===== src/rtl/cdc_src_arbiter.sv =====
// Source-side front end of a two-phase toggle req/ack CDC channel, round-robin shared by N_REQ requesters.
// Optional ack watchdog with sticky timeout_o is built when CDC_ARB_TIMEOUT_EN is defined.
module cdc_src_arbiter #(
  parameter int N_REQ          = 4,
  parameter int DW             = 32,
  parameter int SYNC_STAGES    = 2,
  parameter int TIMEOUT_CYCLES = 1024,
  localparam int IW            = (N_REQ > 1) ? $clog2(N_REQ) : 1
) (
  input  logic                clk_i,
  input  logic                rst_i,
  input  logic [N_REQ-1:0]    req_valid_i,
  input  logic [N_REQ*DW-1:0] req_data_i,
  output logic [N_REQ-1:0]    req_ready_o,
  output logic                async_req_o,
  output logic [DW-1:0]       async_data_o,
  output logic [IW-1:0]       async_src_o,
  input  logic                async_ack_i,
  output logic                busy_o
`ifdef CDC_ARB_TIMEOUT_EN
  ,
  output logic                timeout_o
`endif
);

  localparam logic [0:0] ST_IDLE = 1'b0;
  localparam logic [0:0] ST_WAIT = 1'b1;

  logic [0:0]             state;
  logic [IW-1:0]          ptr;
  logic [IW-1:0]          win;
  logic [IW-1:0]          ptr_next;
  logic                   any_vld;
  logic [SYNC_STAGES-1:0] ack_sync;
  logic                   ack_edge;
  logic                   ack_evt;
  logic [DW-1:0]          data_arr [N_REQ];

  for (genvar k = 0; k < N_REQ; k++) begin : g_unpack
    assign data_arr[k] = req_data_i[k*DW +: DW];
  end

  // Ack synchronizer followed by an edge-detect flop; each toggle yields one ack_evt pulse.
  always_ff @(posedge clk_i or posedge rst_i) begin
    if (rst_i) begin
      ack_sync <= '0;
      ack_edge <= 1'b0;
    end else begin
      ack_sync <= {ack_sync[SYNC_STAGES-2:0], async_ack_i};
      ack_edge <= ack_sync[SYNC_STAGES-1];
    end
  end

  assign ack_evt = ack_sync[SYNC_STAGES-1] != ack_edge;

  // Round-robin scan starting at ptr; the first valid requester found wins.
  always_comb begin
    int idx;
    idx     = 0;
    win     = '0;
    any_vld = 1'b0;
    for (int i = 0; i < N_REQ; i++) begin
      idx = (int'(ptr) + i) % N_REQ;
      if (!any_vld && req_valid_i[IW'(idx)]) begin
        any_vld = 1'b1;
        win     = IW'(idx);
      end
    end
  end

  assign ptr_next = (win == IW'(N_REQ - 1)) ? '0 : win + IW'(1);

  always_comb begin
    req_ready_o = '0;
    if (state == ST_IDLE && any_vld) req_ready_o[win] = 1'b1;
  end

  assign busy_o = (state == ST_WAIT);

  always_ff @(posedge clk_i or posedge rst_i) begin
    if (rst_i) begin
      state        <= ST_IDLE;
      ptr          <= '0;
      async_req_o  <= 1'b0;
      async_data_o <= '0;
      async_src_o  <= '0;
    end else begin
      case (state)
        ST_IDLE: begin
          if (any_vld) begin
            async_data_o <= data_arr[win];
            async_src_o  <= win;
            async_req_o  <= ~async_req_o;
            ptr          <= ptr_next;
            state        <= ST_WAIT;
          end
        end
        default: begin
          if (ack_evt) state <= ST_IDLE;
        end
      endcase
    end
  end

`ifdef CDC_ARB_TIMEOUT_EN
  localparam int CW = $clog2(TIMEOUT_CYCLES + 1);

  logic [CW-1:0] tmo_cnt;

  // Counter is held at zero in IDLE, so it starts from zero on every WAIT entry and saturates.
  always_ff @(posedge clk_i or posedge rst_i) begin
    if (rst_i) begin
      tmo_cnt   <= '0;
      timeout_o <= 1'b0;
    end else if (state == ST_IDLE) begin
      tmo_cnt <= '0;
      if (ack_evt) timeout_o <= 1'b1;
    end else begin
      if (tmo_cnt != CW'(TIMEOUT_CYCLES)) tmo_cnt <= tmo_cnt + CW'(1);
      if (tmo_cnt == CW'(TIMEOUT_CYCLES - 1)) timeout_o <= 1'b1;
    end
  end
`endif

endmodule


===== config.mk =====
export PLATFORM = asap7
export DESIGN_NAME = cdc_src_arbiter
export DESIGN_NICKNAME = d
export VERILOG_FILES = /design/src/rtl/cdc_src_arbiter.sv
export SDC_FILE = /design/constraint.sdc
export NUM_CORES = 1
export LEC_CHECK = 0
export BUFFER_PORTS_ARGS = -buffer_cell BUFx4_ASAP7_75t_R
export CAP_MARGIN = 20
export CORE_MARGIN = 1
export CORE_UTILIZATION = 40
export CORNER = WC
export CTS_CLUSTER_SIZE = 12
export DETAILED_ROUTE_END_ITERATION = 6
export PLACE_DENSITY_LB_ADDON = 0.25
export SLEW_MARGIN = 30
export SYNTH_ARGS = -nofsm -noshare
export SYNTH_HDL_FRONTEND = slang
export SYNTH_SLANG_ARGS = --single-unit

===== constraint.sdc =====
# times in ps, capacitances in fF
create_clock -name clk_i -period 1210 [get_ports clk_i]
set_input_delay 363 -clock clk_i [delete_from_list [all_inputs] [get_ports clk_i]]
set_output_delay 363 -clock clk_i [all_outputs]
set_load 10 [all_outputs]

===== asap7_excerpts/config.mk =====
# Some lines of asap7/config.mk
# The design's config.mk overrides what is set with ?=.
export DONT_USE_CELLS          = *x1p*_ASAP7* *xp*_ASAP7*
export DONT_USE_CELLS          += SDF* ICG*
export PLACE_DENSITY ?= 0.60
export MIN_ROUTING_LAYER       ?= M2
export MIN_CLK_ROUTING_LAYER   ?= M4
export MAX_ROUTING_LAYER       ?= M7

===== asap7_excerpts/tech.lef =====
# Some lines of asap7/lef/asap7_tech_1x_201209.lef
LAYER M2
  TYPE ROUTING ;
  DIRECTION HORIZONTAL ;
  WIDTH 0.018 ;
  PITCH 0.045 0.036 ;
END M2
LAYER M3
  TYPE ROUTING ;
  DIRECTION VERTICAL ;
  PITCH 0.036 ;
  WIDTH 0.018 ;
END M3
LAYER M4
  TYPE ROUTING ;
  DIRECTION HORIZONTAL ;
  PITCH 0.048 ;
  WIDTH 0.024 ;
END M4
LAYER M5
  TYPE ROUTING ;
  DIRECTION VERTICAL ;
  PITCH 0.048 ;
  WIDTH 0.024 ;
END M5
LAYER M6
  TYPE ROUTING ;
  DIRECTION HORIZONTAL ;
  PITCH 0.064 ;
  WIDTH 0.032 ;
END M6
LAYER M7
  TYPE ROUTING ;
  DIRECTION VERTICAL ;
  PITCH 0.064 ;
  WIDTH 0.032 ;
  TYPE ROUTING ;
  DIRECTION VERTICAL ;
END M7
# Some lines of asap7/lef/asap7sc7p5t_28_R_1x_220121a.lef
SITE asap7sc7p5t
  CLASS CORE ;
  SIZE 0.054 BY 0.270 ;
END asap7sc7p5t

===== asap7_excerpts/setRC.tcl =====
# Some lines of asap7/setRC.tcl
# Resistance in kohm and capacitance in fF, per um of wire. Final timing uses extracted values instead.
set_layer_rc -layer M2 -resistance 4.62311E-02 -capacitance 1.84542E-01
set_layer_rc -layer M3 -resistance 3.63251E-02 -capacitance 1.53955E-01
set_layer_rc -layer M4 -resistance 2.03083E-02 -capacitance 1.89434E-01
set_layer_rc -layer M5 -resistance 1.93005E-02 -capacitance 1.71593E-01
set_layer_rc -layer M6 -resistance 1.18619E-02 -capacitance 1.76146E-01
set_layer_rc -layer M7 -resistance 1.25311E-02 -capacitance 1.47030E-01
set_wire_rc -signal -resistance 3.23151E-02 -capacitance 1.73323E-01
set_wire_rc -clock -resistance 5.13971E-02 -capacitance 1.44549E-01

===== asap7_excerpts/cells.lib =====
/* Parts of the Liberty data used for synthesis and timing (excerpt, values as in the source). It
   holds, for a selection of cell families, the type with the most total area after synthesis of run
   1. It also covers part of the worst setup path after synthesis of run 1. Delay tables are given
   for some arcs of that path, cut to the rows and columns near its slews and loads. The other
   tables are samples, cut to their first index points. Units and nominal conditions, the same in
   each file, are given once. Everything else is left out. */
/* asap7/lib/NLDM/asap7sc7p5t_AO_RVT_SS_nldm_211120.lib.gz */
library (asap7sc7p5t_AO_RVT_SS_nldm_211120) {
  delay_model : table_lookup;
  capacitive_load_unit (1,ff);
  leakage_power_unit : "1pW";
  time_unit : "1ps";
  voltage_unit : "1V";
  nom_temperature : 100;
  nom_voltage : 0.63;
  operating_conditions (PVT_0P63V_100C) {
    process : 1;
    temperature : 100;
    voltage : 0.63;
  }
  cell (AO21x1_ASAP7_75t_R) {
    area : 0.08748;
    leakage_power () {
      value : 1595.57;
    }
    pin (Y) {
      direction : output;
      function : "(A1 * A2) + (B)";
      max_capacitance : 46.08;
    }
    pin (A1) {
      direction : input;
      capacitance : 0.514506;
    }
    pin (A2) {
      direction : input;
      capacitance : 0.528252;
    }
    pin (B) {
      direction : input;
      capacitance : 0.529141;
    }
  }
}
/* asap7/lib/NLDM/asap7sc7p5t_INVBUF_RVT_SS_nldm_220122.lib.gz */
library (asap7sc7p5t_INVBUF_RVT_SS_nldm_211120) {
  lu_table_template (delay_template_7x7_x1) {
    variable_1 : input_net_transition;
    variable_2 : total_output_net_capacitance;
  }
  cell (BUFx2_ASAP7_75t_R) {
    area : 0.0729;
    pin (Y) {
      direction : output;
      function : "A";
      max_capacitance : 92.16;
      timing () {
        related_pin : "A";
        timing_sense : positive_unate;
        timing_type : combinational;
        cell_rise (delay_template_7x7_x1) {
          index_1 ("20, 40");
          index_2 ("1.44, 2.88, 5.76, 11.52");
          values ( \
            "29.897, 35.1704, 44.8399, 63.53", \
            "36.702, 41.9959, 51.6744, 70.2806" \
          );
        }
      }
    }
    pin (A) {
      direction : input;
      capacitance : 0.5065;
    }
  }
  cell (BUFx6f_ASAP7_75t_R) {
    area : 0.1458;
    leakage_power () {
      value : 5657.71;
    }
    pin (Y) {
      direction : output;
      function : "A";
      max_capacitance : 184.32;
    }
    pin (A) {
      direction : input;
      capacitance : 1.11924;
    }
  }
}
/* asap7/lib/NLDM/asap7sc7p5t_OA_RVT_SS_nldm_211120.lib.gz */
library (asap7sc7p5t_OA_RVT_SS_nldm_211120) {
  power_lut_template (power_template_7x7_x1) {
    variable_1 : input_transition_time;
    variable_2 : total_output_net_capacitance;
  }
  cell (OA211x2_ASAP7_75t_R) {
    area : 0.11664;
    leakage_power () {
      value : 2244.72;
    }
    pin (Y) {
      direction : output;
      function : "(A1 * B * C) + (A2 * B * C)";
      max_capacitance : 92.16;
      internal_power () {
        related_pin : "C";
        when : "(!A1 * A2 * B)";
        rise_power (power_template_7x7_x1) {
          index_1 ("5, 10, 20");
          index_2 ("1.44, 2.88");
          values ( \
            "0.144204, 0.147983", \
            "0.143526, 0.147316", \
            "0.142332, 0.146423" \
          );
        }
      }
    }
    pin (A1) {
      direction : input;
      capacitance : 0.452518;
    }
    pin (A2) {
      direction : input;
      capacitance : 0.481403;
    }
    pin (B) {
      direction : input;
      capacitance : 0.364942;
    }
    pin (C) {
      direction : input;
      capacitance : 0.375156;
    }
  }
}
/* asap7/lib/NLDM/asap7sc7p5t_SEQ_RVT_SS_nldm_220123.lib */
library (asap7sc7p5t_SEQ_RVT_SS_nldm_220123) {
  power_lut_template (passive_power_template_7x1) {
    variable_1 : input_transition_time;
  }
  cell (DFFASRHQNx1_ASAP7_75t_R) {
    area : 0.37908;
    leakage_power () {
      value : 4004.39;
    }
    pin (QN) {
      direction : output;
      function : "IQN";
      max_capacitance : 46.08;
    }
    pin (CLK) {
      direction : input;
      capacitance : 0.433982;
      internal_power () {
        when : "(!D * !RESETN * !SETN * !QN)";
        rise_power (passive_power_template_7x1) {
          index_1 ("5, 10, 20");
          values ( \
            "0.212268, 0.210696, 0.208206" \
          );
        }
      }
    }
    pin (D) {
      direction : input;
      capacitance : 0.527811;
    }
    pin (RESETN) {
      direction : input;
      capacitance : 0.704025;
    }
    pin (SETN) {
      direction : input;
      capacitance : 1.02641;
    }
    ff (IQN,IQNN) {
      clear : "!SETN";
      clocked_on : "CLK";
      next_state : "!D";
      preset : "!RESETN";
    }
  }
}
/* asap7/lib/NLDM/asap7sc7p5t_SIMPLE_RVT_SS_nldm_211120.lib.gz */
library (asap7sc7p5t_SIMPLE_RVT_SS_nldm_211120) {
  lu_table_template (delay_template_7x7_x1) {
    variable_1 : input_net_transition;
    variable_2 : total_output_net_capacitance;
  }
  cell (AND2x2_ASAP7_75t_R) {
    area : 0.08748;
    leakage_power () {
      value : 2258.46;
    }
    pin (Y) {
      direction : output;
      function : "(A * B)";
      max_capacitance : 92.16;
    }
    pin (A) {
      direction : input;
      capacitance : 0.447496;
    }
    pin (B) {
      direction : input;
      capacitance : 0.490388;
    }
  }
  cell (NAND2x2_ASAP7_75t_R) {
    area : 0.1458;
    pin (Y) {
      direction : output;
      function : "(!A) + (!B)";
      max_capacitance : 92.16;
      timing () {
        related_pin : "B";
        timing_sense : negative_unate;
        timing_type : combinational;
        cell_rise (delay_template_7x7_x1) {
          index_1 ("10, 20, 40");
          index_2 ("2.88, 5.76");
          values ( \
            "19.1879, 28.5666", \
            "22.496, 32.0957", \
            "29.5775, 39.4848" \
          );
        }
      }
    }
    pin (A) {
      direction : input;
      capacitance : 1.79122;
    }
    pin (B) {
      direction : input;
      capacitance : 1.91095;
    }
  }
  cell (NOR2x1_ASAP7_75t_R) {
    area : 0.08748;
    pin (Y) {
      direction : output;
      function : "(!A * !B)";
      max_capacitance : 46.08;
      timing () {
        related_pin : "B";
        timing_sense : negative_unate;
        timing_type : combinational;
        cell_fall (delay_template_7x7_x1) {
          index_1 ("40, 80");
          index_2 ("2.88, 5.76, 11.52, 23.04");
          values ( \
            "33.9297, 48.0459, 75.9674, 131.651", \
            "46.3748, 63.4005, 91.3216, 146.939" \
          );
        }
      }
    }
    pin (A) {
      direction : input;
      capacitance : 0.940205;
    }
    pin (B) {
      direction : input;
      capacitance : 0.955654;
    }
  }
  cell (OR2x2_ASAP7_75t_R) {
    area : 0.08748;
    pin (Y) {
      direction : output;
      function : "(A) + (B)";
      max_capacitance : 92.16;
      timing () {
        related_pin : "A";
        timing_sense : positive_unate;
        timing_type : combinational;
        cell_rise (delay_template_7x7_x1) {
          index_1 ("20, 40, 80");
          index_2 ("1.44, 2.88, 5.76, 11.52");
          values ( \
            "32.0433, 37.4156, 47.1806, 66.0498", \
            "39.2447, 44.5833, 54.3322, 73.097", \
            "50.5285, 55.9877, 65.806, 84.5862" \
          );
        }
      }
    }
    pin (A) {
      direction : input;
      capacitance : 0.473034;
    }
    pin (B) {
      direction : input;
      capacitance : 0.486821;
    }
  }
  cell (OR4x1_ASAP7_75t_R) {
    area : 0.10206;
    pin (Y) {
      direction : output;
      function : "(A) + (B) + (C) + (D)";
      max_capacitance : 46.08;
      timing () {
        related_pin : "D";
        timing_sense : positive_unate;
        timing_type : combinational;
        cell_fall (delay_template_7x7_x1) {
          index_1 ("5, 10, 20");
          index_2 ("0.72, 1.44");
          values ( \
            "56.8821, 63.1783", \
            "57.9101, 64.2198", \
            "59.705, 66.0229" \
          );
        }
      }
    }
    pin (A) {
      direction : input;
      capacitance : 0.553988;
    }
    pin (B) {
      direction : input;
      capacitance : 0.50988;
    }
    pin (C) {
      direction : input;
      capacitance : 0.505853;
    }
    pin (D) {
      direction : input;
      capacitance : 0.524946;
    }
  }
}

Cells and area after synthesis of run 1, for the excerpt's cell types

Cells by type:

| cell             | number | area (um^2) |
|---|---|---|
| DFFASRHQNx1      | 41     | 15.542 |
| OA211x2          | 64     | 7.465 |
| AO21x1           | 68     | 5.949 |
| BUFx6f           | 31     | 4.520 |
| AND2x2           | 34     | 2.974 |
| BUFx2            | 35     | 2.552 |
| NOR2x1           | 5      | 0.437 |
| OR2x2            | 3      | 0.262 |
| NAND2x2          | 1      | 0.146 |
| OR4x1            | 1      | 0.102 |
| other types (14) | 97     | 9.419 |
| total            | 380    | 49.368 |

Slew, load and delay along the worst setup path after synthesis of run 1

No wires, ideal clock.

Path kind: input to output
Arrival at the input port: 363.0 ps

Arc by arc:

| cell    | pins   | transitions  | slew at the input (ps) | load capacitance (fF) | cell delay (ps) | output arrival (ps) |
|---|---|---|---|---|---|---|
| OR4x1   | D to Y | fall to fall | 0.0                    | 0.59                  | 54.7            | 417.7 |
| BUFx3   | A to Y | fall to fall | 21.0                   | 5.54                  | 39.0            | 456.7 |
| NAND2x2 | B to Y | fall to rise | 25.8                   | 3.70                  | 27.3            | 484.0 |
| OR2x2   | A to Y | rise to rise | 40.7                   | 3.32                  | 46.3            | 530.3 |
| BUFx2   | A to Y | rise to rise | 30.4                   | 5.51                  | 47.6            | 577.9 |
| NOR2x1  | B to Y | rise to fall | 44.7                   | 10.00                 | 70.4            | 648.3 |

Arrival: 648.3 ps
Required time: 847.0 ps
Slack: 198.7 ps

==> flow_summary.json, run 1 <==
{
  "clock_path_buffers": 2,
  "timing.final.crit_share_pct": 86.3,
  "finalNetCount": 679,
  "areaGrowthSynthToFinish_pct": 33.2,
  "h-tree-depth": 2,
  "cts_resized": 0,
  "fin_cells": 625,
  "drtPass1Iterations": 6,
  "start_util_pct": 41.3,
  "power_density_nw_per_um2": 4510,
  "coreArea_um2": 120,
  "grt_pass1_wl_mm": 2.16,
  "die_height_um": 13.1,
  "pin_count": 175,
  "cts.clk_slew.worst_paths_ps": 35,
  "critPathKind": "input pin to primary output",
  "dp_hpwl_mm": 1.07,
  "fin_setup_tns_ps": 0,
  "ff2ff_setup_slack_ps": 686,
  "ys_seq_area_share_pct": 31.5,
  "vdd_drop_max_uv": 2360,
  "postSynthCellCount": 380,
  "ant_nets": 0,
  "cts_buffers": 5,
  "cts_tree": "done",
  "status": "finished, final reports clean",
  "die_x_um": 13.1,
  "synth_top_cell_area_share_pct": 31.5,
  "rsz0062_at_grt": "no",
  "antenna_cells": 0,
  "fin_skew_ps": 5.12,
  "grt_max_degree": 36,
  "clock-root-buffer": "BUFx4",
  "postCtsSetupBuffers": 0,
  "grt_pass1_vias": 4234,
  "dieArea_um2": 172,
  "drc": 0,
  "wl_per_cell_um": 2.34,
  "gr-total-overflow": 0,
  "cp.arrival_ps": 681,
  "p_leak_nw": 693,
  "place_inst": 617,
  "ys_ff_latch": 41,
  "avgSynthCellArea_um2": 0.130,
  "final_core_utilization_pct": 55.0,
  "synth_top_area_cell": "DFFASRHQNx1",
  "timing.max_cap.violations": 0,
  "cts_sinks": 41,
  "layout-drive-gt1-share_pct": 56.9,
  "hold_buffers": 0,
  "finalWorstPathRequiredPeriod_ps": 1044,
  "routed-via-count": 4469,
  "wl_mm": 1.46,
  "routabilityCongestion": 0.546,
  "maxSlewHeadroom_pct": 36.0,
  "slew_viol_final": 0,
  "finalPower_uw": 297,
  "grt_use_total_pct": 10.1,
  "fillers": 706,
  "cp-end-kind": "primary output",
  "synth_top_cells_by_area": "DFFASRHQNx1 (31%), OA211x2 (15%), AO21x1 (12%)",
  "routed_via_density": 7.15,
  "hold_viol_final": 0,
  "worstMarginPinSlew_ps": 205,
  "fin_hold_ws_ps": 65.6,
  "yosys_warnings": 1,
  "startpoint_type": "input pin",
  "clock_latency_ps": 81,
  "rows": 40,
  "synth_area_um2": 49.4,
  "setup_viol": 0,
  "drt_iter0_markers": 84,
  "max_clock_freq_ghz": 0.958,
  "port_buffers": 174,
  "synth.distinct_cells": 24,
  "required_ps": 847,
  "hold_class": "flop to flop",
  "crit_fanout": 15
}
## Yosys cell counts, drive strengths merged
master	number
AOI21	1
XNOR2	3
AND3	1
AO21	68
DFFASRHQN	41
NOR2	5
AO211	1
AOI221	2
INV	43
OAI21	2
NAND2	3
OA21	4
AO221	34
BUF	68
TIEHI	1
OR2	3
AND2	34
OR4	1
OA211	64
AO22	1
## worst max-delay path, cell delays in order
cell,delay (ps)
BUFx4,41
AND3x1,29
AO221x1,57
AOI21x1,30
OR2x2,69
NOR2x1,28
BUFx4,60
## registers in the layout (all words and copies together) (netlist names)
signal,cells
ptr,2
async_req_o,1
async_src_o,2
ack_sync,2
async_data_o,32
ack_edge,1
busy_o,1
## logic make-up after synthesis
| family | share of synthesized area, % |
|---|---|
| AOI/OAI and AO/OA | 40.5 |
| buffers and inverters | 18.5 |
| and+or+nand+nor | 8.48 |
| other | 0.0886 |
| xor gates and xnor gates | 0.975 |
| DFF | 31.5 |
## path summary, 6_finish.rpt
path | depth (start not counted) | start | endpoint
max in group asynchronous | 3 | rst_i | async_data_o[29]
setup reg to reg | 6 | ptr[1] | async_data_o[28]
min in group asynchronous | 2 | rst_i | async_data_o[7]
hold reg to reg | 1 | ack_sync[0] | ack_sync[1]
setup / recovery | 7 | req_valid_i[0] | req_ready_o[1]
hold / removal | 1 | ack_sync[0] | ack_sync[1]
## through the flow
step                setup slack, ps  area [µm²]
floorplan                       199        51.1
global placement                172        64.8
detailed placement              168        64.8
CTS                             167        65.8
global route                    157        65.8
finish                          166        65.8
## metal layers
layer	part of all wire [%]	GRT usage, %	vias to the layer above	routed length (µm)
M7	0	0	-	0
M1	-	-	1632	-
M3	45	19.1	405	658
M5	7.4	4.18	0	108
M2	33	22.1	2314	482
M6	0	0	0	0
M4	14	4.67	118	211
## final cells by class
cell class | instances | area, µm² | area share, %
tap | 80 | 2.33 | 3.55
multi-input combinational | 227 | 24.7 | 37.5
inverter | 43 | 1.90 | 2.88
clock buffer | 8 | 0.991 | 1.51
sequential | 41 | 15.5 | 23.6
timing repair buffer | 185 | 18.6 | 28.2
tie | 41 | 1.79 | 2.73
## cells in the final DEF, fill, tap and decap left out, types with 3 or more instances in the layout
cell type,count
AND2x2,34
AO21x1,68
AO221x1,28
AO221x2,6
BUFx2,12
BUFx4,179
DFFASRHQNx1,41
INVx1,42
NOR2x1,5
OA211x2,64
OA21x2,4
OR2x2,3
TIEHIx1,41
XNOR2x2,3
## report_power, final
group	leakage (nW)	switching [mW]	internal, mW
sequential	106	0.00621	0.0559
combinational	569	0.122	0.0902
clock	17.7	0.0102	0.0119
Note: power is estimated with default switching activity, not from simulation.
==> run 2, diff against run 1 <==
- ABC_AREA: default -> 1
==> run 2 against run 1 <==
  * Register-to-register slack worse by 300 ps
  * Wire length shrank 2.0%
  * Setup slack lost 71 ps
  * Cell area up 34%
  * Via count grew 6.8%
  * Synthesized cell count is 34% higher
  * Sequential share of layout area decreased by 6.0 points
  * Largest cell class unchanged
  * Synthesized area rose by 34%
  * Core utilization shrank 0.71 points
==> flow_summary.json, run 2 <==
{
  "final_cell_mix": "BUFx4 (179), NAND2x2 (97), NAND2x1 (78)",
  "finalNetCount": 860,
  "timing.final.crit_share_pct": 92.2,
  "ys_ff_latch": 41,
  "synthArstFlopShare_pct": 100,
  "routed-via-count": 4774,
  "maxSlewHeadroom_pct": 28.9,
  "hold_path.startpoint": "ack_sync[0]",
  "final_core_utilization_pct": 54.3,
  "crit_fanout": 7,
  "worstMarginPinSlew_ps": 227,
  "gr-total-overflow": 0,
  "required_ps": 847,
  "cp-end-kind": "primary output",
  "dieArea_um2": 221,
  "r2r-start": "ptr[0]",
  "layout-drive-gt1-share_pct": 44.1,
  "ant_nets": 0,
  "clock_path_buffers": 2,
  "postSynthCellCount": 511,
  "drtPass1Iterations": 4,
  "drc": 0,
  "start_util_pct": 40.7,
  "hold_depth": 1,
  "grtUsagem3_pct": 14.9,
  "wl_per_cell_um": 1.75,
  "mostFrequentLayoutCell": "BUFx4",
  "ff2ff_setup_slack_ps": 389,
  "hold_path_end": "ack_sync[1]",
  "grt_max_degree": 37,
  "antenna_cells": 0,
  "status": "finished, final reports clean",
  "cts.clk_slew.worst_paths_ps": 35,
  "dp_hpwl_mm": 1.20,
  "cp.arrival_ps": 752,
  "slew_viol_final": 0,
  "pin_count": 175,
  "die_height_um": 14.9,
  "clock_latency_ps": 82,
  "grt_pass1_vias": 4870,
  "max_clock_freq_ghz": 0.897,
  "grt_use_total_pct": 8.22,
  "hold_viol_final": 0,
  "fillers": 893,
  "regMostFlops": "async_data_o",
  "coreArea_um2": 162,
  "areaGrowthSynthToFinish_pct": 33.4,
  "die_x_um": 14.9,
  "m2_usage_pct": 18.7,
  "busiest_layer": "M2",
  "synth_area_um2": 66.1,
  "hold_buffers": 0,
  "synth_most_common_cell": "NAND2x2",
  "ys_top_cells_by_count": "NAND2x2 (97), INVx1 (78), NAND2x1 (78), NOR2x1 (43), OAI21x1 (43)",
  "largest_reg_flops": 32,
  "h-tree-depth": 2,
  "ys_seq_area_share_pct": 23.5,
  "fin_skew_ps": 4.92,
  "postCtsSetupBuffers": 0,
  "rows": 47,
  "timing.max_cap.violations": 0,
  "avgSynthCellArea_um2": 0.129,
  "routed_via_density": 5.83,
  "r2r-end": "async_data_o[19]",
  "finalWorstPathRequiredPeriod_ps": 1115,
  "yosys_warnings": 1,
  "grtUsagem4_pct": 4.14,
  "synth_top_area_cell": "DFFASRHQNx1",
  "setup_viol": 0,
  "hold_class": "flop to flop",
  "cts_tree": "done",
  "reg2reg_depth": 16,
  "place_ws_ps": 94.9,
  "synth.distinct_cells": 25,
  "critPathKind": "input pin to primary output",
  "drt_iter0_markers": 101,
  "startpoint_type": "input pin",
  "synth_top_cells_by_area": "DFFASRHQNx1 (24%), NAND2x2 (21%), NAND2x1 (10%)",
  "synth_top_cell_area_share_pct": 23.5,
  "cts_buffers": 5,
  "cts_resized": 0,
  "port_buffers": 174,
  "routabilityCongestion": 0.587,
  "worst_slack_ps": 94.7,
  "synth_flop_cell": "DFFASRHQNx1",
  "fin_setup_tns_ps": 0,
  "clock-root-buffer": "BUFx4",
  "grt_pass1_wl_mm": 2.36,
  "wl_mm": 1.43,
  "rsz0062_at_grt": "no",
  "cts_sinks": 41
}
## run 2: cell count changes after synthesis, moves of 33 or more
cell	before	now
NAND2x2	1	97
NAND2x1	2	78
AO21x1	68	3
OA211x2	64	0
OAI21x1	2	43
AOI21x1	1	39
NOR2x1	5	43
INVx1	43	78
NAND3x1	0	33
## run 2: cell type report
type / instances / area (µm²) / area share [%]
clock buffer: 7 / 0.758 / 0.860
inverter: 82 / 3.67 / 4.17
multi-input combinational: 356 / 42.5 / 48.2
sequential: 41 / 15.5 / 17.6
tap: 94 / 2.74 / 3.11
tie: 41 / 1.79 / 2.03
timing repair buffer: 198 / 21.2 / 24.1
## run 2: stage by stage
| stage | hold slack, ps | std cells | cell area (µm²) |
|---|---|---|---|
| after detailed placement | 68.4 | 810 | 86.9 |
| final | 67.5 | 819 | 88.2 |
| after floorplan | 67.2 | 551 | 67.9 |
| after global routing | 69.4 | 819 | 88.2 |
| after global placement | 67.6 | 798 | 84.9 |
| after CTS | 67.9 | 817 | 87.7 |
## run 2: how the worst max path moves through the flow
stage	startpoint	endpoint	cells past startpoint	slack, ps
floorplan	req_valid_i[2]	req_ready_o[1]	11	98
global placement	req_valid_i[2]	req_ready_o[0]	10	92
detailed placement	req_valid_i[2]	req_ready_o[0]	10	95
CTS	req_valid_i[2]	req_ready_o[0]	10	95
global route	req_valid_i[2]	req_ready_o[0]	10	79
finish	req_valid_i[2]	req_ready_o[0]	10	95
## run 2: kinds of logic after synthesis
group,Yosys count,synth area share [%]
compound gates,86,15.1
xor+xnor,5,1.24
buf+inv,113,12.2
flops,41,23.5
other cells,1,0.0662
simple gates,265,47.9
## run 2: metal layers
metal	vias to the layer above	part of all wire [%]	wire length, µm
M3	288	45	644
M4	71	11	160
M2	2488	39	557
M7	-	0	0
M5	0	4.8	69
M6	0	0	0
M1	1927	-	-
## run 2: critical path, cell delays in order
cell	delay [ps]
BUFx4	40
INVx1	26
NOR2x1	29
OAI21x1	43
NAND2x2	36
OR3x1	66
OAI21x1	33
NOR2x2	26
AND2x2	32
BUFx4	54
Power of run 2 is not shown: default switching activity piles up to over one toggle a cycle in this logic, so the estimate is an artifact.
==> run 3, diff against run 2 <==
- CORE_ASPECT_RATIO: default -> 1.2
==> run 3 against run 2 <==
  * Core utilization rose by 0.38 points
  * Die area barely moved
  * First-iteration DRC count fell by 48%
  * Clock-buffer cell count fell by 1
  * Cell area fell by 0.41%
  * Hold slack improved by 0.48 ps
  * Via count fell by 1.4%
==> flow_summary.json, run 3 (synthesis results as in run 2) <==
{
  "status": "finished, final reports clean",
  "gr-total-overflow": 0,
  "slowest_delay_ps": 54,
  "rsz0062_at_grt": "no",
  "multi_input_area_um2": 42.5,
  "coreArea_um2": 161,
  "busiest_layer": "M2",
  "clock_latency_ps": 81,
  "drtPass1Iterations": 5,
  "fin_skew_ps": 5.32,
  "grtUsagem4_pct": 2.00,
  "ff2ff_setup_slack_ps": 338,
  "worst-path-buf-inv": 3,
  "port_buffers": 174,
  "hold_buffers": 0,
  "timing.final.crit_share_pct": 92.7,
  "max_clock_freq_ghz": 0.891,
  "fillers": 894,
  "drt_iter0_markers": 53,
  "rows": 51,
  "finalWorstPathRequiredPeriod_ps": 1122,
  "ant_nets": 0,
  "cp.arrival_ps": 759,
  "wl_per_cell_um": 1.72,
  "dp_hpwl_mm": 1.16,
  "cp.depth": 11,
  "timing.max_cap.violations": 0,
  "m2_usage_pct": 16.8,
  "mostFrequentLayoutCell": "BUFx4",
  "routed_via_density": 5.73,
  "regMostFlops": "async_data_o",
  "drc": 0,
  "hold_viol_final": 0,
  "grtUsagem3_pct": 16.4,
  "cpMaxStageDelayCell": "BUFx4",
  "postCtsSetupBuffers": 0,
  "start_util_pct": 41.2,
  "die_x_um": 13.7,
  "hold_class": "flop to flop",
  "r2r-end": "async_data_o[31]",
  "slew_viol_final": 0,
  "cts_tree": "done",
  "crit_fanout": 7,
  "grt_pass1_vias": 4834,
  "startpoint_type": "input pin",
  "finalNetCount": 854,
  "grt_pass1_wl_mm": 2.31,
  "cts_resized": 0,
  "routabilityCongestion": 0.575,
  "cts_sinks": 41,
  "path_delay_family": "simple AND/OR/NAND/NOR gates",
  "wl_mm": 1.41,
  "dieArea_um2": 221,
  "layout-drive-gt1-share_pct": 43.7,
  "setup_viol": 0,
  "grt_use_total_pct": 8.01,
  "areaGrowthSynthToFinish_pct": 32.9,
  "routed-via-count": 4707,
  "cts_buffers": 5,
  "cts.clk_slew.worst_paths_ps": 35,
  "critPathKind": "input pin to primary output",
  "cp-end-kind": "primary output",
  "r2r-start": "ptr[0]",
  "cp-startpoint": "req_valid_i[2]",
  "h-tree-depth": 2,
  "crit_end": "req_ready_o[0]",
  "worstMarginPinSlew_ps": 206,
  "required_ps": 847,
  "reg2reg_depth": 13,
  "path_cells": "BUFx4, INVx1, NOR2x1, OAI21x1, NAND2x2, NOR2x1, AOI21x1, OAI21x1, NOR2x2, AND2x2, BUFx4",
  "grt_max_degree": 38,
  "pin_count": 175,
  "final_cell_mix": "BUFx4 (179), NAND2x2 (97), NAND2x1 (78)",
  "antenna_cells": 0,
  "clock_path_buffers": 2,
  "largest_reg_flops": 32,
  "fin_setup_tns_ps": 0,
  "clock-root-buffer": "BUFx4",
  "die_height_um": 16.1,
  "seqCellArea_um2": 15.5,
  "maxSlewHeadroom_pct": 35.7
}
[run 3: cell type report]
class / count / share of cell area [%]
clock buffers: 6 / 0.813
well taps: 102 / 3.39
inverters: 82 / 4.18
multi-input cells: 356 / 48.4
flip-flops and latches: 41 / 17.7
clock inverters: 1 / 0.0830
repair buffers: 192 / 23.4
tie cells: 41 / 2.04
[run 3: through the flow]
step	area, µm²	worst slack (ps)	hold WS [ps]	util [%]	instances
2_1_floorplan	67.9	97.7	67.2	-	551
3_3_place_gp	85.2	93.1	67.9	53.0	806
3_5_place_dp	85.9	88.0	68.7	53.5	810
4_1_cts	86.7	87.7	68.4	54.0	817
5_1_grt	87.8	66.7	69.8	54.7	821
6_report	87.8	87.8	68.0	54.7	821
[run 3: worst register-to-register path, delay by kind of cell (launching register included)]
family | cells | stage delay, ps
buffers and inverters | 4 | 418
and+or+nand+nor | 6 | 217
AOI/OAI and AO/OA | 3 | 119
DFF | 1 | 89
[run 3: worst min-delay path by stage]
stage                     start          end  cells after the start
floorplan           ack_sync[0]  ack_sync[1]                      1
global placement    ack_sync[0]  ack_sync[1]                      1
detailed placement  ack_sync[0]  ack_sync[1]                      1
CTS                 ack_sync[0]  ack_sync[1]                      1
global route        ack_sync[0]  ack_sync[1]                      1
finish              ack_sync[0]  ack_sync[1]                      1
[run 3: metal layers]
| metal | wire length, µm | vias to the layer above |
|---|---|---|
| M1 | - | 1915 |
| M2 | 507 | 2442 |
| M3 | 698 | 242 |
| M4 | 88 | 108 |
| M5 | 115 | 0 |
| M6 | 0 | 0 |
| M7 | 0 | - |
Power of run 3 is left out for the same reason.
